File: src/rtl/hazard_stall_unit.sv
// Pipeline hazard controller: load-use stalls, taken-branch flushes and
// whole-pipe freezes while a multi-cycle data-memory access completes.
//
// state    | meaning
// ---------+-----------------------------------------------------------
// RUN      | normal issue; stalls/flushes decided per cycle
// MEM_WAIT | data memory busy; pipe frozen until mem_ready
module hazard_stall_unit #(
  parameter int CNT_W   = 32,
  parameter int TIMEOUT = 64
) (
  input  logic             clk,
  input  logic             reset,
  input  logic [4:0]       ID_Rn,
  input  logic [4:0]       ID_Rm,
  input  logic             ID_uses_Rn,
  input  logic             ID_uses_Rm,
  input  logic             EX_MemRead,
  input  logic [4:0]       EX_Write_Reg,
  input  logic             branch_taken,
  input  logic             MEM_MemRead,
  input  logic             MEM_MemWrite,
  input  logic             mem_ready,
  output logic             PC_wr_en,
  output logic             IF_ID_wr_en,
  output logic             IF_ID_flush,
  output logic             ID_EX_bubble,
  output logic             pipe_freeze,
  output logic [CNT_W-1:0] stall_count,
  output logic [CNT_W-1:0] flush_count,
  output logic             mem_timeout
);

  typedef enum logic {RUN = 1'b0, MEM_WAIT = 1'b1} state_t;

  localparam int                WAIT_W   = $clog2(TIMEOUT + 1);
  localparam logic [WAIT_W-1:0] WAIT_MAX = WAIT_W'(TIMEOUT);

  state_t            state, state_nxt;
  logic [WAIT_W-1:0] wait_cnt, wait_nxt;
  logic              mem_pending;
  logic              load_use;

  assign mem_pending = (MEM_MemRead | MEM_MemWrite) & ~mem_ready;

  // XZR (r31) reads as zero, so a load targeting it can never create a hazard
  assign load_use = EX_MemRead && (EX_Write_Reg != 5'd31) &&
                    ((ID_uses_Rn && (ID_Rn == EX_Write_Reg)) ||
                     (ID_uses_Rm && (ID_Rm == EX_Write_Reg)));

  always_ff @(posedge clk or negedge reset) begin
    if (!reset) begin
      state       <= RUN;
      wait_cnt    <= '0;
      stall_count <= '0;
      flush_count <= '0;
      mem_timeout <= 1'b0;
    end else begin
      state    <= state_nxt;
      wait_cnt <= wait_nxt;
      if (!PC_wr_en && (stall_count != '1))
        stall_count <= stall_count + 1'b1;
      if (IF_ID_flush && (flush_count != '1))
        flush_count <= flush_count + 1'b1;
      if ((state_nxt == MEM_WAIT) && (wait_nxt >= WAIT_MAX))
        mem_timeout <= 1'b1;
    end
  end

  always_comb begin
    state_nxt = state;
    wait_nxt  = wait_cnt;
    case (state)
      RUN: begin
        if (mem_pending) begin
          state_nxt = MEM_WAIT;
          wait_nxt  = WAIT_W'(1);
        end
      end
      MEM_WAIT: begin
        if (mem_ready)
          state_nxt = RUN;
        else if (wait_cnt != WAIT_MAX)
          wait_nxt = wait_cnt + 1'b1;
      end
      default: state_nxt = RUN;
    endcase
  end

  // Outputs stay at their pass-through values while reset is held low
  always_comb begin
    PC_wr_en     = 1'b1;
    IF_ID_wr_en  = 1'b1;
    IF_ID_flush  = 1'b0;
    ID_EX_bubble = 1'b0;
    pipe_freeze  = 1'b0;
    if (reset) begin
      case (state)
        RUN: begin
          if (mem_pending) begin
            pipe_freeze = 1'b1;
            PC_wr_en    = 1'b0;
            IF_ID_wr_en = 1'b0;
          end else if (load_use) begin
            PC_wr_en     = 1'b0;
            IF_ID_wr_en  = 1'b0;
            ID_EX_bubble = 1'b1;
          end else if (branch_taken) begin
            IF_ID_flush = 1'b1;
          end
        end
        MEM_WAIT: begin
          pipe_freeze = 1'b1;
          PC_wr_en    = 1'b0;
          IF_ID_wr_en = 1'b0;
        end
        default: ;
      endcase
    end
  end

endmodule
File: config.mk
export PLATFORM = asap7
export DESIGN_NAME = hazard_stall_unit
export DESIGN_NICKNAME = d
export VERILOG_FILES = /design/src/rtl/hazard_stall_unit.sv
export SDC_FILE = /design/constraint.sdc
export NUM_CORES = 1
export LEC_CHECK = 0
export ABC_CLOCK_PERIOD_IN_PS = 342
export BUFFER_PORTS_ARGS = -buffer_cell BUFx2_ASAP7_75t_R
export CAP_MARGIN = 0
export CORE_ASPECT_RATIO = 0.6
export CORE_MARGIN = 0.75
export CORE_UTILIZATION = 56
export CORNER = BC
export CTS_CLUSTER_DIAMETER = 5
export CTS_CLUSTER_SIZE = 28
export DETAILED_ROUTE_END_ITERATION = 8
export PLACE_DENSITY_LB_ADDON = 0.08
export SLEW_MARGIN = 20
export SYNTH_ARGS = -nofsm -noshare
export SYNTH_HDL_FRONTEND = slang
export SYNTH_SLANG_ARGS = --single-unit
File: constraint.sdc
# times in ps, capacitances in fF
create_clock -name clk -period 342 [get_ports clk]
set_input_delay 68.4 -clock clk [delete_from_list [all_inputs] [get_ports clk]]
set_output_delay 68.4 -clock clk [all_outputs]
set_load 5 [all_outputs]
# Word-level counts from Yosys, hierarchy flattened

Cells that the tools add are included.

Bits in registers: 73
Input bits: 24
Logic and storage cells: 50

$add $sub $neg: 3
Order comparisons: 1
Eq/ne operators: 6
Mux-type cells: 22
Bitwise logic cells: 4
Reductions and logical operators: 9

Operators by type and width:

| operator              | number |
|---|---|
| $add 32x1->32 const B | 2 |
| $ne 32x32->1 const B  | 2 |
| $mux 7                | 3 |
| $mux 1                | 15 |
| $pmux 7 s2            | 1 |
| $eq 5x5->1            | 2 |
| $add 7x1->7 const B   | 1 |
| $ge 7x7->1 const B    | 1 |
| $logic_and 1x1->1     | 7 |
| $ne 7x7->1 const B    | 1 |
| $pmux 1 s2            | 3 |
| $ne 5x5->1 const B    | 1 |
| $not 1->1             | 2 |
| $and 1x1->1           | 1 |
| $logic_not 1->1       | 1 |
| $logic_or 1x1->1      | 1 |
| $or 1x1->1            | 1 |

# Longest topological paths before layout

Gate-level depths: netlist of the first run.

Word-level depth: 10
Gate-level depth with buffers: 8

# Worst setup path before layout of the first run

No wires, ideal clock.

Kind: input to register
Start point: in EX_Write_Reg[4]
End point: reg stall_count[8]
Setup time: 14.6 ps
Data arrival time: 249.7 ps
Data required time: 327.4 ps
Slack: 77.7 ps
Stages on the path: 8
Buffers on the path: 1
Cell sequence: XNOR2x2 -> AND4x1 -> AOI221x1 -> OR3x1 -> BUFx2 -> OR5x1 -> OAI21x1 -> AND2x2

Longest elaborated chain between the ends: 10

RTL lines:

| item                                        | RTL line | text |
|---|---|---|
| from (decl)                                 | 19       | `input logic [4:0] EX_Write_Reg,` |
| $eq 5x5->1, on equally long branches        | 48, 49   |  |
| $logic_and 1x1->1, on equally long branches | 48, 49   |  |
| $logic_or 1x1->1                            | 48       | `((ID_uses_Rn && (ID_Rn == EX_Write_Reg)) \|\|` |
| $logic_and 1x1->1 (*)                       | 47       | `assign load_use = EX_MemRead && (EX_Write_Reg != 5'd31) &&` |
| $mux 1 (*)                                  | 104      | `end else if (load_use) begin` |
| $mux 1 (*)                                  | 100      | `if (mem_pending) begin` |
| $pmux 1 s2 (*)                              | 98       | `case (state)` |
| $mux 1 (*)                                  | 97       | `if (reset) begin` |
| $logic_not 1->1 (*)                         | 61       | `if (!PC_wr_en && (stall_count != '1))` |
| $logic_and 1x1->1 (*)                       | 61       |  |
| to (signal assigned)                        | 62       | `stall_count <= stall_count + 1'b1;` |
| to (decl)                                   | 29       | `output logic [CNT_W-1:0] stall_count,` |

Every way passes the cells marked *; elsewhere a longest branch is shown, timed or not.
A chain may end at the register's enable or synchronous reset.

# Worst setup path in the final report of the first run

Start point: reg state
End point: out IF_ID_flush

Longest elaborated chain between the ends: 2

RTL lines:

| item                   | RTL line | text |
|---|---|---|
| from (decl)            | 39       | `state_t state, state_nxt;` |
| from (signal assigned) | 59       | `state <= state_nxt;` |
| $mux 1                 | 98       |  |
| $mux 1                 | 97       |  |
| to (decl)              | 26       | `output logic IF_ID_flush,` |

Every way passes these cells.

==> results of run 1 <==
==> placed cells by master (no fill, tap or decap), types with 9 or more instances in the layout <==
master / n
AND2x2: 15
BUFx2: 95
BUFx4: 9
DFFASRHQNx1: 73
INVx1: 81
NOR2x1: 18
OAI21x1: 10
OR2x2: 12
OR3x1: 33
OR4x1: 18
OR5x1: 10
TIEHIx1: 73
XNOR2x2: 54
==> flip-flops by register name (all words and copies together) (netlist names) <==
name,count
stall_count,32
flush_count,32
mem_timeout,1
wait_cnt,7
state,1
==> through the flow <==
stage	total power (uW)	hold WS, ps	utilization, %	setup slack (ps)	area [sq um]
after CTS	903.2	41.12	71.75	32.24	70.89
final	900.6	41.53	71.75	31.25	70.89
after floorplan	610.7	37.76	-	77.70	60.97
after global routing	928.2	44.06	71.75	22.29	70.89
after global placement	688.7	39.47	70.12	57.30	69.27
after detailed placement	693.1	41.05	70.12	54.95	69.27
==> layout make-up <==
class,count,share of cell area [%]
Clock buffer,12,1.831
Clock inverter,4,0.4525
Inverter,81,4.998
Multi-Input combinational cell,228,36.94
Sequential cell,73,39.04
Tap cell,56,2.304
Tie cell,73,4.504
Timing Repair Buffer,96,9.934
==> power breakdown <==
part / internal [uW] / switching (uW)
Clock: 96.6 / 117
Sequential: 321 / 59.0
Combinational: 137 / 169
Total: 555 / 346
==> per-layer routing <==
metal | GRT usage, % | vias to the layer above | part of all wire [%]
M7 | 0 | - | 0
M6 | 0 | 0 | 0
M5 | 3.489 | 0 | 4.3
M4 | 4.079 | 74 | 11
M3 | 19.44 | 285 | 46
M2 | 24.09 | 2230 | 39
M1 | - | 1537 | -
==> critical path, cell delays in order, from the launching register on <==
cell         delay, ps
DFFASRHQNx1         65
OAI21x1             33
OR3x1               28
AO21x1              33
INVx1               11
BUFx2               21
==> cells by family (layout without fill, tap and decap cells) <==
kind of cell / after synthesis / in the layout
flops: 73 / 73
compound gates: 36 / 36
simple gates: 137 / 137
other cells: 1 / 73
xor+xnor: 55 / 55
buf+inv: 86 / 193
==> how the worst min path moves through the flow <==
stage / start / end / slack, ps / cells after the start
after floorplan: stall_count[31] / stall_count[31] / 38 / 1
after global placement: stall_count[31] / stall_count[31] / 39 / 1
after detailed placement: flush_count[31] / flush_count[31] / 41 / 1
after CTS: flush_count[31] / flush_count[31] / 41 / 1
after global routing: flush_count[31] / flush_count[31] / 44 / 1
final: flush_count[31] / flush_count[31] / 42 / 1
==> impl_results.md, run 1 <==
* Count leader, synth: INVx1
* Arr. time, crit path at around 240 ps
* Multi-input logic area at 26.19 sq um
* RSZ-0062 raised after global routing: no
* Reg2reg end: flush_count[20]
* Routed Antenna Nets at 0
* Simple-Gate Fraction of Synth Area at between 20% and 30%
* Pre-antenna DRT Iters at 4
* RR Startpoint: flush_count[2]
* Avg Cell Area, Syn at 0.1490 sq um
* DPL Wire Length at 860 um
* FF/Latch Area at around 28 sq um
* Xor/xnor cell area share of the yosys netlist at 15.28%
* Chip width at 14.62 um
* Final Setup Violations at 0
* Crit path launch: state
* Least-Margin Pin Slew at about 110 ps
* Rel. slew slack at roughly 65%
* TritonCTS clock tree: built
* TritonCTS Buffers at 9
* M4 WL at 123 um
* Post-route insts no fill at approximately 620
* Site Rows at 28
* WL M3 at between 500 and 600 um
* Final net count at around 590
* First-pass GRT wire length at ~1800 um
* Hold Buf Count CTS at 0
* Synth unique cells at 31
* Yosys reg bits at between 70 and 80
* Fillcell total at around 560
* Synthesis Warnings at 1
* Leak Pwr at approximately 0.038 uW
* Synth area leaders: DFFASRHQNx1 (48%), XNOR2x2 (15%), INVx1 (6.1%)
* Worst skew pair latency at between 40 and 50 ps
* Ys async rst share at 100.0%
* I/O pin cnt at 94
* Worst-path clk slew at roughly 17 ps
* Compound-cell area share of the yosys netlist at 7.262%
* Clock root buffer: BUFx4
* Core area at around 99 sq um
* Worst Setup EP: IF_ID_flush
* Max cap viols at 0
* Routed via count at around 4100
* Outcome: finished clean
* Setup TNS at 0 ps
* Crit path time final at 310.8 ps
* CP Capture Type: primary output
* Detailed Route Iter0 Violations at around 110
* Main combinational cell family by area after synthesis: simple AND/OR/NAND/NOR gates
* Mapped Area at between 50 and 60 sq um
* Post-synth top area cell: DFFASRHQNx1
* # DRC at 0
* PD cells at between 10000 and 15000 nW/um^2
* Synth-to-Final Area Change at 22.59%
* Remaining Overflow, GRT at 0
* Clk buf depth at 2
* Clk sinks at 73
* Share of layout cells above drive strength 1 at 36.33%
* Routed length per instance at between 1.5 and 2 um
* Top post-synthesis cells by count: INVx1 (81), DFFASRHQNx1 (73), XNOR2x2 (54), OR3x1 (33)
* Achievable frequency at between 3000 and 4000 MHz
* Critical Path Start Type: flop
* Share of the synthesized area in the top cell type at 47.86%
* Post-CTS Setup Inserts at 0
* CP required at between 200 and 300 ps
* DIE HEIGHT at roughly 9.4 um
* Largest net degree at the start of global routing at 45
* Fin. Hold Viols at 0
* Max FO, Critical Path at 9
* Wire length on M2 at 427 um
* DR vias/cell at approximately 6.6
* Syn Inst Count at roughly 390
* GP Congestion at 0.6220
* Fin crit share at just over 90%
* Reg2reg setup slack at 61 ps
* Worst vdd ir at ~3300 uV
* Sequential share of the synthesized area at 47.86%
* H-tree levels at 3
* Port Buffers at slightly above 90
* Tot GR Track Use at between 10% and 20%
* Die ar. at 137.0 sq um
* Initial Utilization at around 60%
* Final WL at 1102 um
* Crit Path Category: flop to primary output
* Vias in the first global route at 3936
* Tightest Hold Check Type: flop to flop
* R2R cell count at 7
* Synth Flop Type: DFFASRHQNx1
* CTS-repair resized insts at 0
* Diodes inserted at 0
* Final Slew Violations at 0
* Clock Skew at approximately 3.1 ps
* Placed cells at between 600 and 700
* Adder-cell share of the synthesized area at 0%
No activity file was read; power rests on OpenSTA's default activity.
==> run 2: changes to the inputs <==
--- a/config.mk
+++ b/config.mk
@@ -5,12 +5,13 @@
 export SDC_FILE = /design/constraint.sdc
 export NUM_CORES = 1
 export LEC_CHECK = 0
-export ABC_CLOCK_PERIOD_IN_PS = 342
+export ABC_AREA = 1
+export ABC_CLOCK_PERIOD_IN_PS = 250
 export BUFFER_PORTS_ARGS = -buffer_cell BUFx2_ASAP7_75t_R
 export CAP_MARGIN = 0
 export CORE_ASPECT_RATIO = 0.6
 export CORE_MARGIN = 0.75
-export CORE_UTILIZATION = 56
+export CORE_UTILIZATION = 53
 export CORNER = BC
 export CTS_CLUSTER_DIAMETER = 5
 export CTS_CLUSTER_SIZE = 28
==> constraint.sdc (replaced) <==
# times in ps, capacitances in fF
create_clock -name clk -period 250 [get_ports clk]
set_input_delay 50 -clock clk [delete_from_list [all_inputs] [get_ports clk]]
set_output_delay 50 -clock clk [all_outputs]
set_load 5 [all_outputs]
==> run 2 against run 1 <==
Against the previous run:
- via count grew 45%
- routed wire length rose by 53%
- total power rose by 140%
- hold slack got worse by 20 ps
- critical path type is now input port to primary output
- critical endpoint is now PC_wr_en
- largest power group is now combinational cells
==> impl_results.md, run 2 <==
* Achievable frequency at slightly above 4000 MHz
* M4 WL at 141 um (+15%)
* Synth unique cells at 31 (unchanged)
* Count leader, synth: INVx1
* PD cells at 21060 nW/um^2 (+66%)
* Power, Total at 2131 uW (+140%)
* Avg Cell Area, Syn at 0.1382 sq um (-7.3%)
* Chip width at 18.03 um (+23%)
* Clk buf depth at 2 (unchanged)
* TritonCTS Buffers at 9 (unchanged)
* TritonCTS clock tree: built
* Final net count at 840 (+43%)
* Mapped Area at 86.90 sq um (+50%)
* CP Cell Sequence: BUFx2 -> INVx1 -> NAND2x1 -> NAND2x1 -> NOR2x1 -> NAND3x1 -> AOI21x1 -> AOI21x1 -> BUFx2
* Pre-antenna DRT Iters at 3 (-1)
* Fin. Hold Viols at 0 (unchanged)
* Tot GR Track Use at 10.08% (-0.27 points)
* Initial Utilization at 54.10% (-4.4 points)
* Leading cell type in the layout, fill and taps excluded: BUFx2
* Port Buffers at 93 (unchanged)
* Crit path time final at between 200 and 250 ps
* Critical Path Start Type: input port
* CP top delay family: buffers and inverters
* Main combinational cell family by area after synthesis: simple AND/OR/NAND/NOR gates
* # DRC at 0 (unchanged)
* Post-synth top area cell: DFFASRHQNx1
* Setup TNS at 0 ps (unchanged)
* Multi-input logic area at 51.41 sq um (+96%)
* CP required at 200 ps (-74 ps)
* Worst-path clk slew at 20 ps (+3 ps)
* Design area at 101.2 sq um (+43%)
* Place WS at 8.273 ps (-46.68 ps)
* RSZ-0062 raised after global routing: yes
* Synth-to-Final Area Change at 16.43%
* Detailed Route Iter0 Violations at 79 (-27%)
* Vias in the first global route at 5548 (+41%)
* Compound-cell area share of the yosys netlist at 12.01% (+4.8 points)
* I/O pin cnt at 94 (unchanged)
* Outcome: finished clean
* CP Capture Type: primary output
* Tightest Hold Check Type: input port to flop
* Ys async rst share at 100.0% (unchanged)
* CP max stage delay at 27 ps (-38 ps)
* Syn Inst Count at 629 (+62%)
* Xor/xnor cell area share of the yosys netlist at 9.228% (-6.1 points)
* Largest net degree at the start of global routing at 40 (-11%)
* Share of the synthesized area in the top cell type at 31.85% (-16 points)
* Yosys reg bits at 73 (unchanged)
* Biggest registers after layout: flush_count x32, stall_count x32, wait_cnt x7
* Hold path start: mem_ready
* Placed Area at 98.23 sq um (+42%)
* Simple-Gate Fraction of Synth Area at 37.92% (+15 points)
* Routed via count at 5997 (+45%)
* DR vias/cell at 6.716 (+1.4%)
* Leak Pwr at 0.05826 uW (+52%)
* Most frequent cells in the layout: BUFx2 (95), INVx1 (82), NAND2x1 (81), NOR2x1 (74)
* Synthesis Warnings at 1 (unchanged)
* DIE HEIGHT at 11.42 um (+22%)
* RR Startpoint: flush_count[1]
* Fillcell total at 895 (+61%)
* Clk sinks at 73 (unchanged)
* Routed Antenna Nets at 0 (unchanged)
* H-tree levels at 3 (unchanged)
* Wire length on M2 at 763 um (+79%)
* Diodes inserted at 0 (unchanged)
* Clock root buffer: BUFx4
* Worst setup margin at 7.960 ps (-23.29 ps)
* DPL Wire Length at 1298 um (+51%)
* Routed length per instance at 1.886 um (+6.6%)
* Top post-synthesis cells by count: INVx1 (83), NAND2x1 (81), NOR2x1 (74), DFFASRHQNx1 (73)
* Worst skew pair latency at 48 ps (about the same)
* Arr. time, crit path at 192 ps (-50 ps)
* Share of layout cells above drive strength 1 at 31.91% (-4.4 points)
* Clock Skew at 4.217 ps (+1.100 ps)
* Crit Path Category: input port to primary output
* Adder-cell share of the synthesized area at 0% (unchanged)
* Remaining Overflow, GRT at 0 (unchanged)
* Rel. slew slack at 69.85% (+5.2 points)
* Core area at 160.6 sq um (+63%)
* Worst vdd ir at 11560 uV (+250%)
* FF/Latch Area at 27.67 sq um (unchanged)
* Worst path slowest cell: BUFx2
* Die ar. at 205.9 sq um (+50%)
* GP Congestion at 0.5640 (-9.3%)
* Synth area leaders: DFFASRHQNx1 (32%), XOR2x2 (8.3%), NAND2x1 (8.2%)
* Final Slew Violations at 0 (unchanged)
* Final Setup Violations at 0 (unchanged)
* Site Rows at 36 (+29%)
* Fin crit share at 96.82%
* Crit path launch: EX_Write_Reg[3]
* CP Buf/Inv Count at 3 (+1)
* Sequential share of the synthesized area at 31.85% (-16 points)
* Final WL at 1684 um (+53%)
* First-pass GRT wire length at 2713 um (+51%)
* Final Util at 62.99% (-8.8 points)
* WL M3 at 743 um (+47%)
* Max FO, Critical Path at 4 (-5)
* Least-Margin Pin Slew at 96.48 ps (-16.58 ps)
* Synth Flop Type: DFFASRHQNx1
* Max cap viols at 0 (unchanged)
## run 2: changes by cell type in the layout (fill, tap and decap cells not counted), moves of 33 or more
| cell | previous run | this run |
|---|---|---|
| XOR2x2 | 0 | 45 |
| NOR2x1 | 18 | 74 |
| XNOR2x2 | 54 | 5 |
| NAND2x1 | 7 | 81 |
| OR3x1 | 33 | 0 |
| AOI21x1 | 4 | 45 |
## run 2: power by group
group / switching, uW / internal, uW
sequential: 121 / 504
combinational: 690 / 480
clock: 173 / 162
## run 2: timing repair
item / in CTS / in global routing
gates cloned: 0 / 2
setup buffers: 1 / 7
endpoints found under the setup margin: 4 / 25
resized for setup: 1 / 7
hold buffers: 0 / 0
pin swaps: 0 / 2
## run 2: cell families (layout without fill, tap and decap cells)
group	Yosys count	count (layout)
AO/OA/AOI/OAI	92	92
other	1	73
flip-flops	73	73
XOR/XNOR	50	50
AND/OR/NAND/NOR	292	292
buffers and inverters	121	241
## run 2: cell type report
class,instances,share of cell area [%]
Clock buffer,13,1.556
Clock inverter,3,0.2594
Inverter,100,4.756
Multi-Input combinational cell,434,50.81
Sequential cell,73,27.35
Tap cell,72,2.075
Tie cell,73,3.156
Timing Repair Buffer,125,10.03
## run 2: metrics by stage
stage / hold slack [ps] / cells
after floorplan: 33.10 / 701
after global placement: 37.34 / 867
after detailed placement: 38.07 / 867
after CTS: 19.40 / 884
after global routing: 20.04 / 893
final: 21.07 / 893
## run 2: worst reg2reg max path, stage by stage, from the launching register on
cell and delay [ps]:
DFFASRHQNx1 54, NOR2x2 19, NAND2x2 19, NOR2x2 17, NAND3x2 18, NOR3x2 20
NAND2x2 17, OAI21x1 14, BUFx6f 18, BUFx6f 19, NAND2x1 13, NAND2x1 7
## run 2: metal layers
layer  GRT usage [%]  part of all wire [%]
M2             27.05                    45
M3             18.10                    44
M4             2.649                   8.4
M5             1.912                   2.1
M6                 0                     0
M7                 0                     0
## run 2: worst paths after layout
kind                            cells past startpoint  slack [ps]              end
worst max-delay path                                9           8         PC_wr_en
worst min-delay path                                3          21      wait_cnt[0]
worst max register to register                     11          10   flush_count[2]
worst min register to register                      1          37      mem_timeout
max in group asynchronous                           2         196      mem_timeout
min in group asynchronous                           2          28  flush_count[17]
==> run 3: changes to the inputs <==
--- a/config.mk
+++ b/config.mk
@@ -11,7 +11,7 @@
 export CAP_MARGIN = 0
 export CORE_ASPECT_RATIO = 0.6
 export CORE_MARGIN = 0.75
-export CORE_UTILIZATION = 53
+export CORE_UTILIZATION = 52
 export CORNER = BC
 export CTS_CLUSTER_DIAMETER = 5
 export CTS_CLUSTER_SIZE = 28
==> run 3 against run 2 <==
Against the previous run:
- register-to-register slack worse by 2 ps
- die area up 1.7%
- setup slack worse by 0.48 ps
- sequential share of layout area about the same
- via count down 1.2%
- total power up 1.5%
- largest cell class unchanged
==> impl_results.md, run 3 (synthesized netlist as in run 2, its figures left out) <==
* Outcome: finished clean
* Placed cells at 867 (unchanged)
* Chip width at 18.19 um (+0.88%)
* Max cap viols at 0 (unchanged)
* Share of layout cells above drive strength 1 at 31.83% (-0.083 points)
* Crit Path Category: flop to flop
* Achievable frequency at 4123 MHz (-0.20%)
* Post-route insts no fill at 892 (-0.11%)
* Worst skew pair latency at 48 ps (about the same)
* Tightest Hold Check Type: input port to asynchronous set/reset pin
* Biggest registers after layout: flush_count x32, stall_count x32, wait_cnt x7
* WL M3 at 748 um (+0.67%)
* I/O pin cnt at 94 (unchanged)
* Tot GR Track Use at 10.27% (+0.19 points)
* Routed Antenna Nets at 0 (unchanged)
* CP required at 285 ps (+85 ps)
* Most frequent cells in the layout: BUFx2 (94), INVx1 (82), NAND2x1 (81), NOR2x1 (74)
* Final Slew Violations at 0 (unchanged)
* Port Buffers at 93 (unchanged)
* GP Congestion at 0.5479 (-2.9%)
* Wire length on M2 at 801 um (+5.0%)
* Remaining Overflow, GRT at 0 (unchanged)
* Clock root buffer: BUFx4
* Fin. Hold Viols at 0 (unchanged)
* Fin crit share at 97.01% (+0.19 points)
* Final WL at 1726 um (+2.5%)
* Least-Margin Pin Slew at 166.5 ps (+70.07 ps)
* Critical Path Start Type: flop
* Max FO, Critical Path at 17 (+13)
* Pre-antenna DRT Iters at 4 (+1)
* TritonCTS clock tree: built
* Site Rows at 36 (unchanged)
* Crit path time final at 242.5 ps (+0.4809 ps)
* Worst-path clk slew at 18 ps (-2 ps)
* Reg2reg setup slack at 7 ps (-2 ps)
* Final Util at 62.57% (-0.42 points)
* Routed via count at 5925 (-1.2%)
* TritonCTS Buffers at 9 (unchanged)
* Clock Skew at 3.365 ps (-0.8528 ps)
* Arr. time, crit path at 277 ps (+85 ps)
* Power, Total at 2163 uW (+1.5%)
* Worst vdd ir at 8625 uV (-25%)
* CP Capture Type: flop
* Clk buf depth at 2 (unchanged)
* Initial Utilization at 53.75% (-0.35 points)
* First-pass GRT wire length at 2755 um (+1.5%)
* DR vias/cell at 6.642 (-1.1%)
* Final Setup Violations at 0 (unchanged)
* Fillcell total at 894 (-0.11%)
* DPL Wire Length at 1329 um (+2.4%)
* Largest net degree at the start of global routing at 72 (+80%)
* Clk sinks at 73 (unchanged)
* Synth-to-Final Area Change at 16.41% (about the same)
* Leading cell type in the layout, fill and taps excluded: BUFx2
* # DRC at 0 (unchanged)
* DIE HEIGHT at 11.51 um (+0.83%)
* PD cells at 21380 nW/um^2 (+1.5%)
* Rel. slew slack at 47.95% (-22 points)
* Routed length per instance at 1.935 um (+2.6%)
* Die ar. at 209.4 sq um (+1.7%)
* Vias in the first global route at 5497 (-0.92%)
* Core area at 161.7 sq um (+0.65%)
* H-tree levels at 3 (unchanged)
* Final net count at 839 (-0.12%)
* Leak Pwr at 0.05771 uW (-0.96%)
* Diodes inserted at 0 (unchanged)
* Detailed Route Iter0 Violations at 96 (+22%)
* M4 WL at 137 um (-2.8%)
## run 3: cell count changes in the layout (fill, tap and decap cells not counted), sizes merged
cell  delta
BUF      -1
## run 3: path summary, 6_finish.rpt
path / cells after the start / startpoint / endpoint
min in group clk: 3 / mem_ready / wait_cnt[0]
max in group asynchronous: 3 / reset / flush_count[17]
max: 10 / flush_count[1] / flush_count[9]
min reg2reg: 1 / mem_timeout / mem_timeout
max reg2reg: 10 / flush_count[1] / flush_count[9]
min: 2 / reset / stall_count[15]
## run 3: stage by stage
step	worst slack, ps	instance area, sq um	hold WS, ps	setup TNS [ps]
2_1_floorplan	4.622	90.06	33.10	0
3_3_place_gp	9.403	98.28	37.73	0
3_5_place_dp	3.572	98.28	38.54	0
4_1_cts	5.036	100.5	7.926	0
5_1_grt	-2.412	101.2	7.271	-17.66
6_report	7.479	101.2	8.633	0
## run 3: worst max-delay path: stages, from the launching register on
cell and delay [ps]:
DFFASRHQNx1 55, NOR2x2 19, NAND2x2 19, NOR2x2 17, NAND3x2 18, NOR3x2 17
BUFx6f 17, NAND3x2 9, BUFx6f 23, NAND3x1 12, NAND2x1 11
## run 3: timing repair
action,CTS,global route
setup endpoints to repair,3,23
gates cloned,0,0
endpoints found under the hold margin,2,0
gates resized for setup,0,2
hold buffers,1,0
setup buffers,2,6
pin swaps,1,1
## run 3: layer usage
layer  vias to the layer above  part of all wire [%]  GRT usage, %
M7                           -                     0             0
M6                           0                     0             0
M5                           0                   2.2         2.068
M4                          63                   7.9         3.430
M3                         265                    43         17.60
M2                        3326                    46         27.71
M1                        2271                     -             -
## run 3: layout make-up
cell class	instances	area (sq um)	area share, %
Clock buffer	13	1.735	1.715
Clock inverter	3	0.2333	0.2306
Inverter	100	4.811	4.756
Multi-Input combinational cell	434	51.41	50.82
Sequential cell	73	27.67	27.36
Tap cell	72	2.100	2.076
Tie cell	73	3.193	3.157
Timing Repair Buffer	124	10.00	9.888
## run 3: power by group
| group | switching [uW] | internal, uW | total, uW |
|---|---|---|---|
| Clock | 166 | 182 | 347 |
| Sequential | 120 | 505 | 625 |
| Combinational | 699 | 490 | 1190 |
| Total | 985 | 1180 | 2160 |
